==> src/rtl/mem_data_arbiter_if.sv <==
// Bus bundle for mem_data_arbiter: two requester ports, the shared memory
// data port, and arbiter status.
//   m0_*/m1_* : requester request/response signals
//   mem_*     : single-access memory data port
//   grant     : one-hot owner, busy: arbiter not idle
// slave modport is the arbiter side, master modport is the requester/memory side.
interface mem_data_arbiter_if #(
  parameter int unsigned ADDR_WIDTH = 32
);
  logic                  m0_req;
  logic [ADDR_WIDTH-1:0] m0_addr;
  logic [31:0]           m0_wdata;
  logic [1:0]            m0_size;
  logic                  m0_we;
  logic [31:0]           m0_rdata;
  logic                  m0_ack;
  logic                  m0_err;

  logic                  m1_req;
  logic [ADDR_WIDTH-1:0] m1_addr;
  logic [31:0]           m1_wdata;
  logic [1:0]            m1_size;
  logic                  m1_we;
  logic [31:0]           m1_rdata;
  logic                  m1_ack;
  logic                  m1_err;

  logic                  mem_req;
  logic [ADDR_WIDTH-1:0] mem_addr;
  logic [31:0]           mem_wdata;
  logic [1:0]            mem_size;
  logic                  mem_we;
  logic [31:0]           mem_rdata;
  logic                  mem_ack;

  logic [1:0]            grant;
  logic                  busy;

  modport slave (
    input  m0_req, m0_addr, m0_wdata, m0_size, m0_we,
    input  m1_req, m1_addr, m1_wdata, m1_size, m1_we,
    input  mem_rdata, mem_ack,
    output m0_rdata, m0_ack, m0_err,
    output m1_rdata, m1_ack, m1_err,
    output mem_req, mem_addr, mem_wdata, mem_size, mem_we,
    output grant, busy
  );

  modport master (
    output m0_req, m0_addr, m0_wdata, m0_size, m0_we,
    output m1_req, m1_addr, m1_wdata, m1_size, m1_we,
    output mem_rdata, mem_ack,
    input  m0_rdata, m0_ack, m0_err,
    input  m1_rdata, m1_ack, m1_err,
    input  mem_req, mem_addr, mem_wdata, mem_size, mem_we,
    input  grant, busy
  );
endinterface

==> src/rtl/mem_data_arbiter.sv <==
// Round-robin arbiter sharing the memory data port between two requesters.
// Each grant issues one single-cycle memory access after a bounds/size check;
// failed checks and missing memory acknowledges return an error response.
//   clk, rst : clock, synchronous active-high reset
//   bus      : mem_data_arbiter_if.slave (requester ports, memory port, grant/busy)
module mem_data_arbiter #(
  parameter int unsigned ADDR_WIDTH     = 32,
  parameter int unsigned MEM_SIZE_BYTES = 65536,
  parameter int unsigned TIMEOUT_CYCLES = 15
) (
  input  logic               clk,
  input  logic               rst,
  mem_data_arbiter_if.slave  bus
);
  localparam int unsigned CNT_W = $clog2(TIMEOUT_CYCLES);
  localparam int unsigned CMP_W = ADDR_WIDTH + 1;

  typedef enum logic [1:0] {S_IDLE, S_ISSUE, S_WAIT, S_RESP} state_e;

  state_e                state_q, state_d;
  logic                  mem_req_q, mem_req_d;
  logic [ADDR_WIDTH-1:0] mem_addr_q, mem_addr_d;
  logic [31:0]           mem_wdata_q, mem_wdata_d;
  logic [1:0]            mem_size_q, mem_size_d;
  logic                  mem_we_q, mem_we_d;
  logic [1:0]            ack_q, ack_d;
  logic [1:0]            err_q, err_d;
  logic [1:0][31:0]      rdata_q, rdata_d;
  logic [1:0]            grant_q, grant_d;
  logic                  busy_q, busy_d;
  logic [CNT_W-1:0]      cnt_q, cnt_d;
  // Port granted most recently; also identifies the owner while not idle.
  logic                  last_grant_q, last_grant_d;

  logic                  any_req;
  logic                  win;
  logic [ADDR_WIDTH-1:0] sel_addr;
  logic [31:0]           sel_wdata;
  logic [1:0]            sel_size;
  logic                  sel_we;
  logic [CMP_W-1:0]      addr_ext;
  logic                  in_range;
  logic                  timeout_hit;

  // Winner: the sole requester, or the port that did not win last time.
  assign any_req   = bus.m0_req | bus.m1_req;
  assign win       = (bus.m0_req & bus.m1_req) ? ~last_grant_q : bus.m1_req;
  assign sel_addr  = win ? bus.m1_addr  : bus.m0_addr;
  assign sel_wdata = win ? bus.m1_wdata : bus.m0_wdata;
  assign sel_size  = win ? bus.m1_size  : bus.m0_size;
  assign sel_we    = win ? bus.m1_we    : bus.m0_we;
  assign addr_ext  = CMP_W'(sel_addr);

  // Whole access must fit below MEM_SIZE_BYTES; size 11 is never legal.
  always_comb begin
    case (sel_size)
      2'b00:   in_range = addr_ext < CMP_W'(MEM_SIZE_BYTES);
      2'b01:   in_range = addr_ext < CMP_W'(MEM_SIZE_BYTES - 1);
      2'b10:   in_range = addr_ext < CMP_W'(MEM_SIZE_BYTES - 3);
      default: in_range = 1'b0;
    endcase
  end

  assign timeout_hit = (cnt_q == CNT_W'(TIMEOUT_CYCLES - 1));

  // State register.
  always_ff @(posedge clk) begin
    if (rst) state_q <= S_IDLE;
    else     state_q <= state_d;
  end

  // Next-state logic.
  always_comb begin
    state_d = state_q;
    case (state_q)
      S_IDLE:  if (any_req) state_d = in_range ? S_ISSUE : S_RESP;
      S_ISSUE: state_d = S_WAIT;
      S_WAIT:  if (bus.mem_ack || timeout_hit) state_d = S_RESP;
      S_RESP:  state_d = S_IDLE;
      default: state_d = S_IDLE;
    endcase
  end

  // Next values of the registered outputs and datapath state.
  always_comb begin
    mem_req_d    = 1'b0;
    mem_addr_d   = mem_addr_q;
    mem_wdata_d  = mem_wdata_q;
    mem_size_d   = mem_size_q;
    mem_we_d     = mem_we_q;
    ack_d        = 2'b00;
    err_d        = 2'b00;
    rdata_d      = rdata_q;
    grant_d      = grant_q;
    cnt_d        = cnt_q;
    last_grant_d = last_grant_q;
    busy_d       = (state_d != S_IDLE);
    case (state_q)
      S_IDLE: begin
        // mem_ack is deliberately ignored here (stale ack after reset).
        if (any_req) begin
          mem_addr_d   = sel_addr;
          mem_wdata_d  = sel_wdata;
          mem_size_d   = sel_size;
          mem_we_d     = sel_we;
          grant_d      = win ? 2'b10 : 2'b01;
          last_grant_d = win;
          if (in_range) begin
            mem_req_d = 1'b1;
          end else begin
            ack_d[win]   = 1'b1;
            err_d[win]   = 1'b1;
            rdata_d[win] = 32'h0;
          end
        end
      end
      S_ISSUE: cnt_d = '0;
      S_WAIT: begin
        if (bus.mem_ack) begin
          ack_d[last_grant_q]   = 1'b1;
          rdata_d[last_grant_q] = mem_we_q ? 32'h0 : bus.mem_rdata;
        end else if (timeout_hit) begin
          ack_d[last_grant_q]   = 1'b1;
          err_d[last_grant_q]   = 1'b1;
          rdata_d[last_grant_q] = 32'h0;
        end else begin
          cnt_d = cnt_q + CNT_W'(1);
        end
      end
      S_RESP:  grant_d = 2'b00;
      default: grant_d = 2'b00;
    endcase
  end

  // Output and datapath registers.
  always_ff @(posedge clk) begin
    if (rst) begin
      mem_req_q    <= 1'b0;
      mem_addr_q   <= '0;
      mem_wdata_q  <= 32'h0;
      mem_size_q   <= 2'b00;
      mem_we_q     <= 1'b0;
      ack_q        <= 2'b00;
      err_q        <= 2'b00;
      rdata_q      <= '0;
      grant_q      <= 2'b00;
      busy_q       <= 1'b0;
      cnt_q        <= '0;
      last_grant_q <= 1'b1;
    end else begin
      mem_req_q    <= mem_req_d;
      mem_addr_q   <= mem_addr_d;
      mem_wdata_q  <= mem_wdata_d;
      mem_size_q   <= mem_size_d;
      mem_we_q     <= mem_we_d;
      ack_q        <= ack_d;
      err_q        <= err_d;
      rdata_q      <= rdata_d;
      grant_q      <= grant_d;
      busy_q       <= busy_d;
      cnt_q        <= cnt_d;
      last_grant_q <= last_grant_d;
    end
  end

  assign bus.mem_req   = mem_req_q;
  assign bus.mem_addr  = mem_addr_q;
  assign bus.mem_wdata = mem_wdata_q;
  assign bus.mem_size  = mem_size_q;
  assign bus.mem_we    = mem_we_q;
  assign bus.m0_ack    = ack_q[0];
  assign bus.m0_err    = err_q[0];
  assign bus.m0_rdata  = rdata_q[0];
  assign bus.m1_ack    = ack_q[1];
  assign bus.m1_err    = err_q[1];
  assign bus.m1_rdata  = rdata_q[1];
  assign bus.grant     = grant_q;
  assign bus.busy      = busy_q;
endmodule

==> src/flat_wrapper.sv <==
// flat-port wrapper written by rule: the top's interface ports become plain ports
module mem_data_arbiter_flat 
#(
  parameter int unsigned ADDR_WIDTH     = 32,
  parameter int unsigned MEM_SIZE_BYTES = 65536,
  parameter int unsigned TIMEOUT_CYCLES = 15
)
  (clk, rst, bus_m0_req, bus_m0_addr, bus_m0_wdata, bus_m0_size, bus_m0_we, bus_m1_req, bus_m1_addr, bus_m1_wdata, bus_m1_size, bus_m1_we, bus_mem_rdata, bus_mem_ack, bus_m0_rdata, bus_m0_ack, bus_m0_err, bus_m1_rdata, bus_m1_ack, bus_m1_err, bus_mem_req, bus_mem_addr, bus_mem_wdata, bus_mem_size, bus_mem_we, bus_grant, bus_busy);
  mem_data_arbiter_if #(.ADDR_WIDTH(ADDR_WIDTH)) bus_i ();
  input  logic clk;
  input  logic rst;
  input wire logic [$bits(bus_i.m0_req)-1:0] bus_m0_req;
  input wire logic [$bits(bus_i.m0_addr)-1:0] bus_m0_addr;
  input wire logic [$bits(bus_i.m0_wdata)-1:0] bus_m0_wdata;
  input wire logic [$bits(bus_i.m0_size)-1:0] bus_m0_size;
  input wire logic [$bits(bus_i.m0_we)-1:0] bus_m0_we;
  input wire logic [$bits(bus_i.m1_req)-1:0] bus_m1_req;
  input wire logic [$bits(bus_i.m1_addr)-1:0] bus_m1_addr;
  input wire logic [$bits(bus_i.m1_wdata)-1:0] bus_m1_wdata;
  input wire logic [$bits(bus_i.m1_size)-1:0] bus_m1_size;
  input wire logic [$bits(bus_i.m1_we)-1:0] bus_m1_we;
  input wire logic [$bits(bus_i.mem_rdata)-1:0] bus_mem_rdata;
  input wire logic [$bits(bus_i.mem_ack)-1:0] bus_mem_ack;
  output wire logic [$bits(bus_i.m0_rdata)-1:0] bus_m0_rdata;
  output wire logic [$bits(bus_i.m0_ack)-1:0] bus_m0_ack;
  output wire logic [$bits(bus_i.m0_err)-1:0] bus_m0_err;
  output wire logic [$bits(bus_i.m1_rdata)-1:0] bus_m1_rdata;
  output wire logic [$bits(bus_i.m1_ack)-1:0] bus_m1_ack;
  output wire logic [$bits(bus_i.m1_err)-1:0] bus_m1_err;
  output wire logic [$bits(bus_i.mem_req)-1:0] bus_mem_req;
  output wire logic [$bits(bus_i.mem_addr)-1:0] bus_mem_addr;
  output wire logic [$bits(bus_i.mem_wdata)-1:0] bus_mem_wdata;
  output wire logic [$bits(bus_i.mem_size)-1:0] bus_mem_size;
  output wire logic [$bits(bus_i.mem_we)-1:0] bus_mem_we;
  output wire logic [$bits(bus_i.grant)-1:0] bus_grant;
  output wire logic [$bits(bus_i.busy)-1:0] bus_busy;
  assign bus_i.m0_req = bus_m0_req;
  assign bus_i.m0_addr = bus_m0_addr;
  assign bus_i.m0_wdata = bus_m0_wdata;
  assign bus_i.m0_size = bus_m0_size;
  assign bus_i.m0_we = bus_m0_we;
  assign bus_i.m1_req = bus_m1_req;
  assign bus_i.m1_addr = bus_m1_addr;
  assign bus_i.m1_wdata = bus_m1_wdata;
  assign bus_i.m1_size = bus_m1_size;
  assign bus_i.m1_we = bus_m1_we;
  assign bus_i.mem_rdata = bus_mem_rdata;
  assign bus_i.mem_ack = bus_mem_ack;
  assign bus_m0_rdata = bus_i.m0_rdata;
  assign bus_m0_ack = bus_i.m0_ack;
  assign bus_m0_err = bus_i.m0_err;
  assign bus_m1_rdata = bus_i.m1_rdata;
  assign bus_m1_ack = bus_i.m1_ack;
  assign bus_m1_err = bus_i.m1_err;
  assign bus_mem_req = bus_i.mem_req;
  assign bus_mem_addr = bus_i.mem_addr;
  assign bus_mem_wdata = bus_i.mem_wdata;
  assign bus_mem_size = bus_i.mem_size;
  assign bus_mem_we = bus_i.mem_we;
  assign bus_grant = bus_i.grant;
  assign bus_busy = bus_i.busy;
  mem_data_arbiter #(.ADDR_WIDTH(ADDR_WIDTH), .MEM_SIZE_BYTES(MEM_SIZE_BYTES), .TIMEOUT_CYCLES(TIMEOUT_CYCLES)) u_core (.clk(clk), .rst(rst), .bus(bus_i));
endmodule
==> config.mk <==
export PLATFORM = ihp-sg13g2
export DESIGN_NAME = mem_data_arbiter_flat
export DESIGN_NICKNAME = d
export VERILOG_FILES = /design/src/rtl/mem_data_arbiter_if.sv /design/src/rtl/mem_data_arbiter.sv /design/src/flat_wrapper.sv
export SDC_FILE = /design/constraint.sdc
export NUM_CORES = 1
export LEC_CHECK = 0
export BUFFER_PORTS_ARGS = -buffer_cell sg13g2_buf_2
export CAP_MARGIN = 20
export CORE_ASPECT_RATIO = 1.5
export CORE_UTILIZATION = 28
export CTS_BUF_LIST = sg13g2_buf_2 sg13g2_buf_4 sg13g2_buf_8
export CTS_CLUSTER_DIAMETER = 30
export DETAILED_ROUTE_END_ITERATION = 6
export PLACE_DENSITY_LB_ADDON = 0.05
export REMOVE_ABC_BUFFERS = 1
export SYNTH_ARGS = -nofsm -noshare
export SYNTH_HDL_FRONTEND = slang
export SYNTH_SLANG_ARGS = --single-unit
==> constraint.sdc <==
create_clock -name clk -period 1.75 [get_ports clk]
set_input_delay 0.35 -clock clk [delete_from_list [all_inputs] [get_ports clk]]
set_output_delay 0.35 -clock clk [all_outputs]
set_load 0.05 [all_outputs]
Word-level counts from Yosys, hierarchy flattened
Cells that the tools add are included.
{"block": "totals", "mem_bits_rw": 0, "word_cells": 95, "ff_bits": 146, "output_inout_bits": 139, "in_bits": 171, "latchBits": 0, "romBits": 0, "memories": 0}
{"block": "classes", "div_mod_pow": 0, "n_bitwise": 9, "n_mul": 0, "eq_ne": 11, "n_reduce_logical": 14, "n_lt_le_gt_ge": 7, "add_sub_neg": 1, "n_shift": 0, "muxes": 39}
{"cell": "two-way mux 64 bit", "n": 4}
{"cell": "two-way mux 32 bit", "n": 5}
{"cell": "bitwise AND 64 bit", "n": 2}
{"cell": "NOT 64 bit", "n": 2}
{"cell": "one-hot mux 64 bit (2 select lines)", "n": 1}
{"cell": "bitwise mux 64 bit", "n": 1}
{"cell": "demux 32 bit (select 1 bit)", "n": 2}
{"cell": "< comparator 32 x 16 -> 1 bit (second input constant)", "n": 2}
{"cell": "< comparator 32 x 17 -> 1 bit (second input constant)", "n": 1}
{"cell": "two-way mux 2 bit", "n": 11}
{"cell": "one-hot mux 2 bit (2 select lines)", "n": 3}
{"cell": "two-way mux 4 bit", "n": 2}
{"cell": "one-hot mux 2 bit (4 select lines)", "n": 1}
{"cell": "one-hot mux 4 bit (2 select lines)", "n": 1}
{"cell": "nonzero test 2 bit", "n": 4}
{"cell": "equality test 2 bit (second input constant)", "n": 3}
{"cell": "inequality test 2 bit (second input constant)", "n": 3}
{"cell": "two-way mux 1 bit", "n": 5}
{"cell": "adder 4 x 1 -> 4 bit (second input constant)", "n": 1}
{"cell": "equality test 2 x 1 -> 1 bit (second input constant)", "n": 2}
{"cell": "equality test 4 bit (second input constant)", "n": 1}
{"cell": "zero test 2 bit", "n": 2}
{"cell": "< comparator 1 x 2 -> 1 bit (second input constant)", "n": 2}
{"cell": "AND reduction 2 bit", "n": 2}
{"cell": "other kinds (13)", "n": 18}

Depth between registers and ports, before layout
Gate-level depths: netlist of the first run.
{"block": "logic_depth", "word_depth": 11, "ltp_mapped": 10, "depth_no_buf": 6}

Worst setup path after synthesis of the first run
Ideal clock, no wire load.
{"block": "synth_timing", "path_kind": "in2reg", "from": "input bus_m1_addr[18]", "to": "register u_core.rdata_q, in the netlist u_core.bus.m0_rdata[10]", "arrival_time_ps": 1270, "t_required_ps": 1622, "path_stages": 8, "path_buffers": 2, "setup_ps": 128, "path_slack_ps": 352, "path_cell_list": "nor4_2 -> and4_1 -> nand3_1 -> a22oi_1 -> buf_4 -> a21oi_2 -> buf_8 -> o21ai_1"}
{"block": "synth_between", "elab_chain_len": 5, "word_cells_on_any_way": 7, "classes_between": "order compare (3); eq/ne (1); mux (2); reduce/logical (1)"}
{"element": "start, declared", "line": "flat_wrapper.sv:18", "text": "input wire logic [$bits(bus_i.m1_addr)-1:0] bus_m1_addr;"}
{"element": "two-way mux 32 bit *", "line": "mem_data_arbiter.sv:48", "text": "assign sel_addr = win ? bus.m1_addr : bus.m0_addr;"}
{"element": "< comparator 32 x 16 -> 1 bit (tied with other cells)", "line": "mem_data_arbiter.sv:59", "text": "2'b10: in_range = addr_ext < CMP_W'(MEM_SIZE_BYTES - 3);"}
{"element": "one-hot mux 1 bit (3 select lines) *", "line": "mem_data_arbiter.sv:56", "text": "case (sel_size)"}
{"element": "inequality test 2 bit (no source line) *"}
{"element": "AND reduction 4 bit (no source line) *"}
{"element": "end signal, assigned", "line": "mem_data_arbiter.sv:158", "text": "rdata_q <= rdata_d;"}
{"element": "end, declared", "line": "mem_data_arbiter.sv:28", "text": "logic [1:0][31:0] rdata_q, rdata_d;"}
Mark *: on every way between the ends. The rest lies on a longest branch, timed or not.
A chain may end at the register's enable or synchronous reset.

Final worst setup path of the first run
{"block": "layout_timing", "from": "register u_core.cnt_q[1]", "to": "register u_core.rdata_q, in the netlist u_core.bus.m1_rdata[2]"}
{"block": "layout_between", "elab_chain_len": 3}
{"element": "start, declared", "line": "mem_data_arbiter.sv:31", "text": "logic [CNT_W-1:0] cnt_q, cnt_d;"}
{"element": "start signal, assigned", "line": "mem_data_arbiter.sv:161", "text": "cnt_q <= cnt_d;"}
{"element": "equality test 4 bit", "line": "mem_data_arbiter.sv:64", "text": "assign timeout_hit = (cnt_q == CNT_W'(TIMEOUT_CYCLES - 1));"}
{"element": "inequality test 3 x 2 -> 1 bit (no source line)"}
{"element": "AND reduction 4 bit (no source line)"}
Every way passes these cells.

==> results of run 1 <==
## worst max-delay path: cells and delay by family, from the launching register on
kind / cells / cell delay (ns)
compound gates: 4 / 0.60
buf+inv: 1 / 0.20
flops: 1 / 0.20
simple gates: 2 / 0.36
## how the worst max path moves through the flow
stage          depth (start not counted)              start                     end
2_1_floorplan                          6  u_core.state_q[0]         u_core.ack_q[0]
3_3_place_gp                           9    bus_m0_addr[21]  u_core.bus.m1_rdata[5]
3_5_place_dp                           9    bus_m0_addr[21]  u_core.bus.m1_rdata[7]
4_1_cts                                7    u_core.cnt_q[1]  u_core.bus.m1_rdata[2]
5_1_grt                                7    u_core.cnt_q[2]  u_core.bus.m1_rdata[2]
6_report                               7    u_core.cnt_q[1]  u_core.bus.m1_rdata[2]
## metal layers
metal	global-route usage	routed length, um
Metal5	0	0
Metal2	0.176	19000
Metal3	0.127	17400
Metal4	0	414
## metrics by stage
step	setup TNS, ns	instances
after floorplan	-113.49	887
after global placement	-0.0356	1303
after detailed placement	-0.268	1303
after CTS	0	1366
after global routing	0	1366
final	0	1366
## kinds of logic after synthesis
kind of cell / after synthesis
compound gates: 181
xor+xnor: 1
buf+inv: 84
flops: 146
mux: 37
other cells: 1
simple gates: 357
## sequential cells by signal, indices dropped and copies added (netlist names)
signal,count
u_core.bus.m0_rdata,32
u_core.bus.m1_rdata,32
u_core.bus.mem_addr,32
u_core.bus.mem_wdata,32
u_core.cnt_q,4
u_core.ack_q,2
u_core.bus.grant,2
u_core.bus.mem_size,2
u_core.err_q,2
u_core.state_q,2
u_core.bus.busy,1
u_core.bus.mem_req,1
u_core.bus.mem_we,1
u_core.last_grant_q,1
## cells in the final DEF (no fill, tap or decap), types with 2 or more instances in the layout
cell,count
buf_8,54
dfrbpq_1,146
a21o_1,3
nor2_1,79
nand3b_1,2
inv_1,33
nand2b_1,5
mux2_2,2
nor4_2,10
nor4_1,2
and2_1,12
nand2_2,3
a22oi_1,57
buf_2,326
mux2_1,35
nor2b_1,46
a21oi_1,46
nand2_1,138
and3_1,2
nand4_1,8
o21ai_1,73
nand3_1,8
nor3_1,36
tiehi,146
buf_1,76
buf_4,9
## final cells by class
class                           count  share of cell area
Clock buffer                       49              0.0615
Inverter                           19             0.00550
Clock inverter                     14             0.00405
Timing Repair Buffer              416               0.200
Tie cell                          146              0.0564
Sequential cell                   146               0.381
Multi-Input combinational cell    576               0.292
## power breakdown
group          internal (mW)  total, mW  switching [mW]
clock                   2.07       3.17            1.10
sequential              4.99       5.11           0.125
combinational          0.725       2.10            1.37
==> run summary, run 1 <==
Reg-to-Reg Start -> u_core.cnt_q[1]
FILL cells -> 3113
Largest net degree at the start of global routing -> 17
Area of the multi-input gates -> 5490 um^2
Cts repair resizes -> 0
RSZ-0062 raised after global routing -> no
Setup WS pre-CTS -> -0.0323 ns
Initial DRC count -> 270
Nets -> 1525
LEAKAGE -> 1860 nW
Area growth syn-to-layout -> 39.5%
Highest-delay cell along the critical path -> or3_1
Die H -> 304 um
Hold Path Class -> in2reg
Crit path largest cell delay -> 0.22 ns
Synth warn -> 1
GRT Residual Overflow -> 0
Placed cell area -> 17600 um^2
Synthesized flop and latch total -> 146
Tot GR Track Use -> 0.0749
R2R Path End -> u_core.bus.m1_rdata[2]
Post-synthesis instance total -> 807
Max Clock Skew -> 0.00473 ns
Die W -> 214 um
F_max -> 679 MHz
Clock buffer depth -> 3
Cts hold-fix bufs -> 0
IO Port Bufs -> 309
Setup crit end kind -> flop
Compound-Gate Fraction of Synth Area -> 0.131
Hold Vio Cnt, Final -> 0
Xor/xnor cell area share of the yosys netlist -> 0.00108
Top area cells in the synthesized netlist -> dfrbpq_1, nand2_1, o21ai_1
Skew-Pair Late Insertion Delay -> 0.30 ns
Tap cells -> 0
I/O pin count -> 310
Setup violations, final -> 0
Site Rows -> 70
Arrival time worst endpoint -> 1.65 ns
Crit-path cells -> nor2b_1 > a21oi_1 > or3_1 > a21o_1 > a22oi_1 > buf_4 > o21ai_1
Via count -> 7007
Clock Tree Root -> buf_8
Placer congestion estimate -> 0.561
CTS tree -> built
FF+latch area -> 7150 um^2
Synth unique cells -> 36
Worst slew pin tran -> 0.271 ns
Avg Inst Size Synth -> 16.7 um^2
Total design power -> 10.4 mW
Fraction of layout cells with a size suffix above 1 -> 0.299
H-tree depth -> 5
CTS Buf Count -> 49
Multiplexer area fraction after synthesis -> 0.0501
WS Path Type -> reg2reg
Vias/cell -> 5.13
Final WL -> 36800 um
Post-route setup slack -> 0.277 ns
Post-DP HPWL -> 30300 um
Status -> finished with violations
Rel. slew slack -> 0.892
Router iterations before antenna repair -> 4
Yosys top cell area share -> 0.531
Mapped Area -> 13500 um^2
CP startpoint kind -> flop
Max-fanout violation count -> 1
DRC Markers -> 0
Simple-Gate Fraction of Synth Area -> 0.225
Most used flip-flop cell after synthesis -> dfrbpq_1
Routed Antenna Nets -> 0
Failing checks -> max-fanout violations
Clk sink count -> 146
Max cap viols -> 0
Yosys top cell by area -> dfrbpq_1
Vias in the first global route -> 7715
Fin crit period -> 1.47 ns
Antenna violations before repair -> 0
Commonest cells in the netlist -> dfrbpq_1, nand2_1, nor2_1
Fin crit share -> 0.842
Leading cell type by number of instances after synthesis -> dfrbpq_1
Worst Hold Depth -> 3
Final cell utilization of the core -> 0.398
Flop2flop setup slack -> 0.28 ns
Pwr dens -> 552 nW/um^2
Combinational family with the most area after synthesis -> simple AND/OR/NAND/NOR gates
Fin. max-slew vios -> 0
Worst-path fanout max -> 7
Final hold slack -> 0.213 ns
Post-CTS setup buffer count -> 0
Antenna Cells -> 0
Data required time at the worst endpoint -> 1.93 ns
Placeable Area -> 47200 um^2
Hold wc startpoint -> bus_mem_rdata[1]
Die Area -> 65000 um^2
R2r worst-path depth -> 7
Final Cell Area -> 18800 um^2
Clock-pin transition on the worst setup and hold timing paths -> 0.02 ns
Maximum vdd drop -> 10.8 mV
Initial Util -> 0.285
Register area share after synthesis -> 0.531
WL/cell -> 27.0 um
First-pass GRT wire length -> 54800 um
Hold worst-path end -> u_core.bus.m0_rdata[1]
Note: power is estimated with default switching activity, not from simulation.
==> run 2, diff against run 1 <==
Clock period 1.75 ns to 1.3 ns, I/O delays scaled along.
==> run summary, run 2 (synthesized netlist as in run 1, its figures left out) <==
Placer congestion estimate -> 0.575 (+2.5%)
Pwr dens -> 715 nW/um^2 (+30%)
CP startpoint kind -> input port
Total design power -> 14.3 mW (+38%)
Final WL -> 37500 um (+1.8%)
Router iterations before antenna repair -> 4 (unchanged)
Clock Tree Root -> buf_8
Fraction of layout cells with a size suffix above 1 -> 0.305 (+0.00608)
Arrival time worst endpoint -> 1.49 ns (-0.16 ns)
Worst slew pin tran -> 0.227 ns (-0.0444 ns)
Initial Util -> 0.285 (unchanged)
First-pass GRT wire length -> 56000 um (+2.2%)
CTS tree -> built
CTS Buf Count -> 49 (unchanged)
Fin. max-slew vios -> 0 (unchanged)
Max Clock Skew -> 0.00995 ns (+0.00522 ns)
WL/cell -> 25.5 um (-5.4%)
Total Neg Setup Slack -> -0.00252 ns (-0.00252 ns)
Fin crit share -> 1.00
Rel. slew slack -> 0.910 (+0.0177)
Data required time at the worst endpoint -> 1.48 ns (-0.45 ns)
Most common cell after layout, fill and taps aside -> buf_2
Hold Vio Cnt, Final -> 0 (unchanged)
Site Rows -> 70 (unchanged)
Die Area -> 65000 um^2 (unchanged)
Initial DRC count -> 316 (+17%)
H-tree depth -> 5 (unchanged)
Worst-path fanout max -> 7 (unchanged)
Clk sink count -> 146 (unchanged)
Antenna violations before repair -> 0 (unchanged)
Max cap viols -> 0 (unchanged)
Antenna Cells -> 0 (unchanged)
Post-DP HPWL -> 30600 um (+1.0%)
Hold Path Class -> in2reg
Skew-Pair Late Insertion Delay -> 0.32 ns (+0.02 ns)
Most frequent cells in the layout -> buf_2, buf_1, tiehi, dfrbpq_1, nand2_1
Finished Layout Cells -> 1470 (+7.6%)
Tap cells -> 0 (unchanged)
Setup crit end kind -> flop
Max-fanout violation count -> 1 (unchanged)
F_max -> 768 MHz
Placeable Area -> 47200 um^2 (unchanged)
Vias/cell -> 4.98 (-3.0%)
Die H -> 304 um (unchanged)
Clock-pin transition on the worst setup and hold timing paths -> 0.03 ns (about the same)
Failing checks -> max-fanout violations, negative setup slack
Area growth syn-to-layout -> 48.4%
Die W -> 214 um (unchanged)
Fin crit period -> 1.30 ns
Post-route setup slack -> -0.00243 ns (-0.280 ns)
WS Path Type -> in2reg
DRC Markers -> 0 (unchanged)
I/O pin count -> 310 (unchanged)
Maximum vdd drop -> 16.2 mV (+50%)
Placed cell area -> 18500 um^2 (+5.2%)
Placed cells -> 1400 (+7.4%)
Nets -> 1629 (+6.8%)
Via count -> 7315 (+4.4%)
Largest net degree at the start of global routing -> 17 (unchanged)
Final Cell Area -> 20000 um^2 (+6.4%)
Cts hold-fix bufs -> 0 (unchanged)
Status -> finished with violations
Vias in the first global route -> 8048 (+4.3%)
Routed Antenna Nets -> 0 (unchanged)
Setup violations, final -> 2 (+2)
LEAKAGE -> 1800 nW (-3.1%)
RSZ-0062 raised after global routing -> yes
IO Port Bufs -> 309 (unchanged)
Tot GR Track Use -> 0.0764 (+0.00156)
Clock buffer depth -> 3 (unchanged)
Setup WS pre-CTS -> -0.355 ns (-0.323 ns)
GRT Residual Overflow -> 0 (unchanged)
[run 2: routing by layer]
layer	part of all wire	GRT usage	routed length [um]	vias up
Metal2	0.51	0.177	19000	3197
Metal1	-	-	-	4051
Metal5	0.00019	0	7	-
Metal3	0.47	0.132	17800	64
Metal4	0.018	0	674	3
[run 2: layout make-up]
| class | count | area (um^2) |
|---|---|---|
| Tie cell | 146 | 1060 |
| Fill cell | 3075 | 27300 |
| Sequential cell | 146 | 7150 |
| Clock inverter | 14 | 76.2 |
| Multi-Input combinational cell | 576 | 5520 |
| Inverter | 19 | 103 |
| Timing Repair Buffer | 520 | 4920 |
| Clock buffer | 49 | 1160 |
[run 2: worst paths after layout]
kind,cells after the start,slack [ns],from,end
max,9,-0.002,bus_m0_addr[21],u_core.bus.m1_rdata[2]
min,3,0.12,bus_mem_rdata[2],u_core.bus.m0_rdata[2]
max reg2reg,9,0.04,u_core.last_grant_q,u_core.bus.m1_rdata[2]
min reg2reg,2,0.29,u_core.bus.mem_wdata[1],u_core.bus.mem_wdata[1]
[run 2: what timing repair did]
item	4_1_cts	5_1_grt
gates resized for setup	4	22
setup buffers	3	4
pin swaps	1	44
endpoints found under the setup margin	28	94
[run 2: through the flow]
stage	utilization	hold WS (ns)
3_5_place_dp	0.391	0.284
3_3_place_gp	0.391	0.278
2_1_floorplan	-	0.313
4_1_cts	0.419	0.0903
5_1_grt	0.423	0.0705
6_report	0.423	0.117
[run 2: power by group]
group | switching (mW) | internal [mW] | total (mW)
clock | 1.51 | 2.79 | 4.29
sequential | 0.169 | 6.71 | 6.88
combinational | 1.90 | 1.23 | 3.12
total | 3.57 | 10.7 | 14.3
[run 2: critical path, stage by stage]
cell and delay (ns):
buf_16 0.06, nor4_2 0.17, nand4_1 0.19, nand3b_1 0.18, buf_1 0.10, a221oi_1 0.15
a22oi_1 0.15, buf_4 0.14, o21ai_1 0.08
==> run 3, diff against run 2 <==
Settings changed: CELL_PAD_IN_SITES_DETAIL_PLACEMENT from default to 0, CELL_PAD_IN_SITES_GLOBAL_PLACEMENT from default to 1, CORE_ASPECT_RATIO 1.5 to 0.75, SKIP_CTS_REPAIR_TIMING from default to 1.
==> run summary, run 3 (synthesized netlist as in run 1, its figures left out) <==
CP startpoint kind -> input port
CTS Buf Count -> 49 (unchanged)
Setup violations, final -> 65 (+63)
Final Cell Area -> 19900 um^2 (-0.65%)
Status -> finished with violations
Die H -> 225 um (-26%)
Max-fanout violation count -> 1 (unchanged)
Placer congestion estimate -> 0.575 (+0.12%)
Hold Vio Cnt, Final -> 0 (unchanged)
Die W -> 288 um (+35%)
Tap cells -> 0 (unchanged)
Crit path largest cell delay -> 0.24 ns (+0.05 ns)
Worst Setup SP -> bus_m0_addr[21]
Die Area -> 64900 um^2 (-0.24%)
First-pass GRT wire length -> 56900 um (+1.5%)
I/O pin count -> 310 (unchanged)
Post-route setup slack -> -0.101 ns (-0.0990 ns)
LEAKAGE -> 1780 nW (-0.76%)
F_max -> 714 MHz (-7.1%)
Most frequent cells in the layout -> buf_2, buf_1, tiehi, dfrbpq_1, nand2_1
Pwr dens -> 717 nW/um^2 (+0.24%)
Placed cell area -> 18500 um^2 (about the same)
Via count -> 7261 (-0.74%)
Highest routed layer -> Metal4
Clock Tree Root -> buf_8
CTS tree -> built
Most common cell after layout, fill and taps aside -> buf_2
Routed Antenna Nets -> 0 (unchanged)
Max Clock Skew -> 0.00639 ns (-0.00357 ns)
Fin crit share -> 1.08 (+0.0762)
Worst slew pin tran -> 0.236 ns (+0.00911 ns)
RSZ-0062 raised after global routing -> yes
WS Path Type -> in2reg
Metal3 Wirelength -> 18000 um (+1.3%)
Placed cells -> 1397 (-0.21%)
Area growth syn-to-layout -> 47.4%
Site Rows -> 49 (-30%)
Fin crit period -> 1.40 ns (+0.0990 ns)
Worst-path fanout max -> 6 (-1)
Initial Util -> 0.288 (+0.00240)
Reg-to-Reg Start -> u_core.last_grant_q
Placeable Area -> 46900 um^2 (-0.83%)
DRC Markers -> 0 (unchanged)
Hold wc startpoint -> bus_mem_rdata[9]
Total design power -> 14.2 mW (-0.41%)
Nets -> 1620 (-0.55%)
WL Metal4 -> 184 um (-73%)
Vias/cell -> 4.97 (-0.13%)
Arrival time worst endpoint -> 1.58 ns (+0.09 ns)
Top delay family on crit path -> simple AND/OR/NAND/NOR gates
Router iterations before antenna repair -> 4 (unchanged)
Initial DRC count -> 215 (-32%)
Rel. slew slack -> 0.906 (-0.00363)
Tot GR Track Use -> 0.0769 (+0.000469)
Vias in the first global route -> 8039 (-0.11%)
Antenna Cells -> 0 (unchanged)
Skew-Pair Late Insertion Delay -> 0.31 ns (about the same)
H-tree depth -> 5 (unchanged)
Clock-pin transition on the worst setup and hold timing paths -> 0.02 ns (about the same)
Fraction of layout cells with a size suffix above 1 -> 0.296 (-0.00839)
WL/cell -> 26.3 um (+3.2%)
Fin. max-slew vios -> 0 (unchanged)
Setup crit end kind -> flop
IO Port Bufs -> 309 (unchanged)
Hold Path Class -> in2reg
Crit-path cells -> buf_16 > nor4_2 > nand4_1 > nand3b_1 > a22oi_1 > buf_2 > a21oi_2 > buf_8 > buf_1 > o21ai_1
Clock buffer depth -> 3 (unchanged)
Maximum vdd drop -> 14.2 mV (-13%)
Max cap viols -> 0 (unchanged)
Post-DP HPWL -> 31800 um (+3.9%)
Clk sink count -> 146 (unchanged)
GRT Residual Overflow -> 0 (unchanged)
WP buf/inv -> 4 (+1)
Failing checks -> max-fanout violations, negative setup slack
Largest net degree at the start of global routing -> 17 (unchanged)
Finished Layout Cells -> 1461 (-0.61%)
Data required time at the worst endpoint -> 1.48 ns (about the same)
WL Metal2 -> 20200 um (+6.5%)
Antenna violations before repair -> 0 (unchanged)
Highest-delay cell along the critical path -> nand4_1
Final WL -> 38500 um (+2.6%)
[run 3: changes by cell type in the layout (fill, tap and decap cells not counted)]
cell,delta
buf_2,-9
buf_8,-2
nand2b_1,+2
nand2b_2,-2
nor2b_1,+2
nor2b_2,-2
a21oi_1,+1
a21oi_2,-1
buf_1,+1
buf_4,+1
[run 3: path summary, 6_finish.rpt]
path                                    to  slack (ns)  cells past startpoint
hold / removal      u_core.bus.m1_rdata[9]        0.12                      3
setup / recovery   u_core.bus.m0_rdata[11]       -0.10                     10
setup reg to reg   u_core.bus.m0_rdata[11]        0.05                      9
hold reg to reg   u_core.bus.mem_wdata[27]        0.29                      2
[run 3: power by group]
group          total (mW)  internal [mW]  switching, mW
Clock                4.27           2.79           1.48
Combinational        3.09           1.19           1.90
Sequential           6.88           6.71          0.169
Total                14.2           10.7           3.55
[run 3: metal layers]
layer,vias to the layer above,global-route usage
Metal1,4033,-
Metal2,3199,0.177
Metal3,29,0.134
Metal4,0,0.000332
Metal5,-,0
[run 3: layout make-up]
cell class                      instances  area, um^2
Clock buffer                           49        1160
Clock inverter                         14        76.2
Fill cell                            3028       27000
Inverter                               19         103
Multi-Input combinational cell        576        5500
Sequential cell                       146        7150
Tie cell                              146        1060
Timing Repair Buffer                  511        4810
[run 3: worst min-delay path, stage by stage]
cell	delay, ns
buf_2	0.06
nand2_1	0.03
o21ai_1	0.04
[run 3: metrics by stage]
step	setup TNS (ns)	util	hold slack, ns	setup WS, ns
floorplan	-174.74	-	0.313	-2.07
global route	-9.40	0.424	0.0828	-0.170
CTS	-7.51	0.420	0.0972	-0.196
finish	-5.01	0.424	0.124	-0.101
detailed placement	-32.58	0.394	0.285	-0.441
global placement	-29.73	0.394	0.282	-0.443
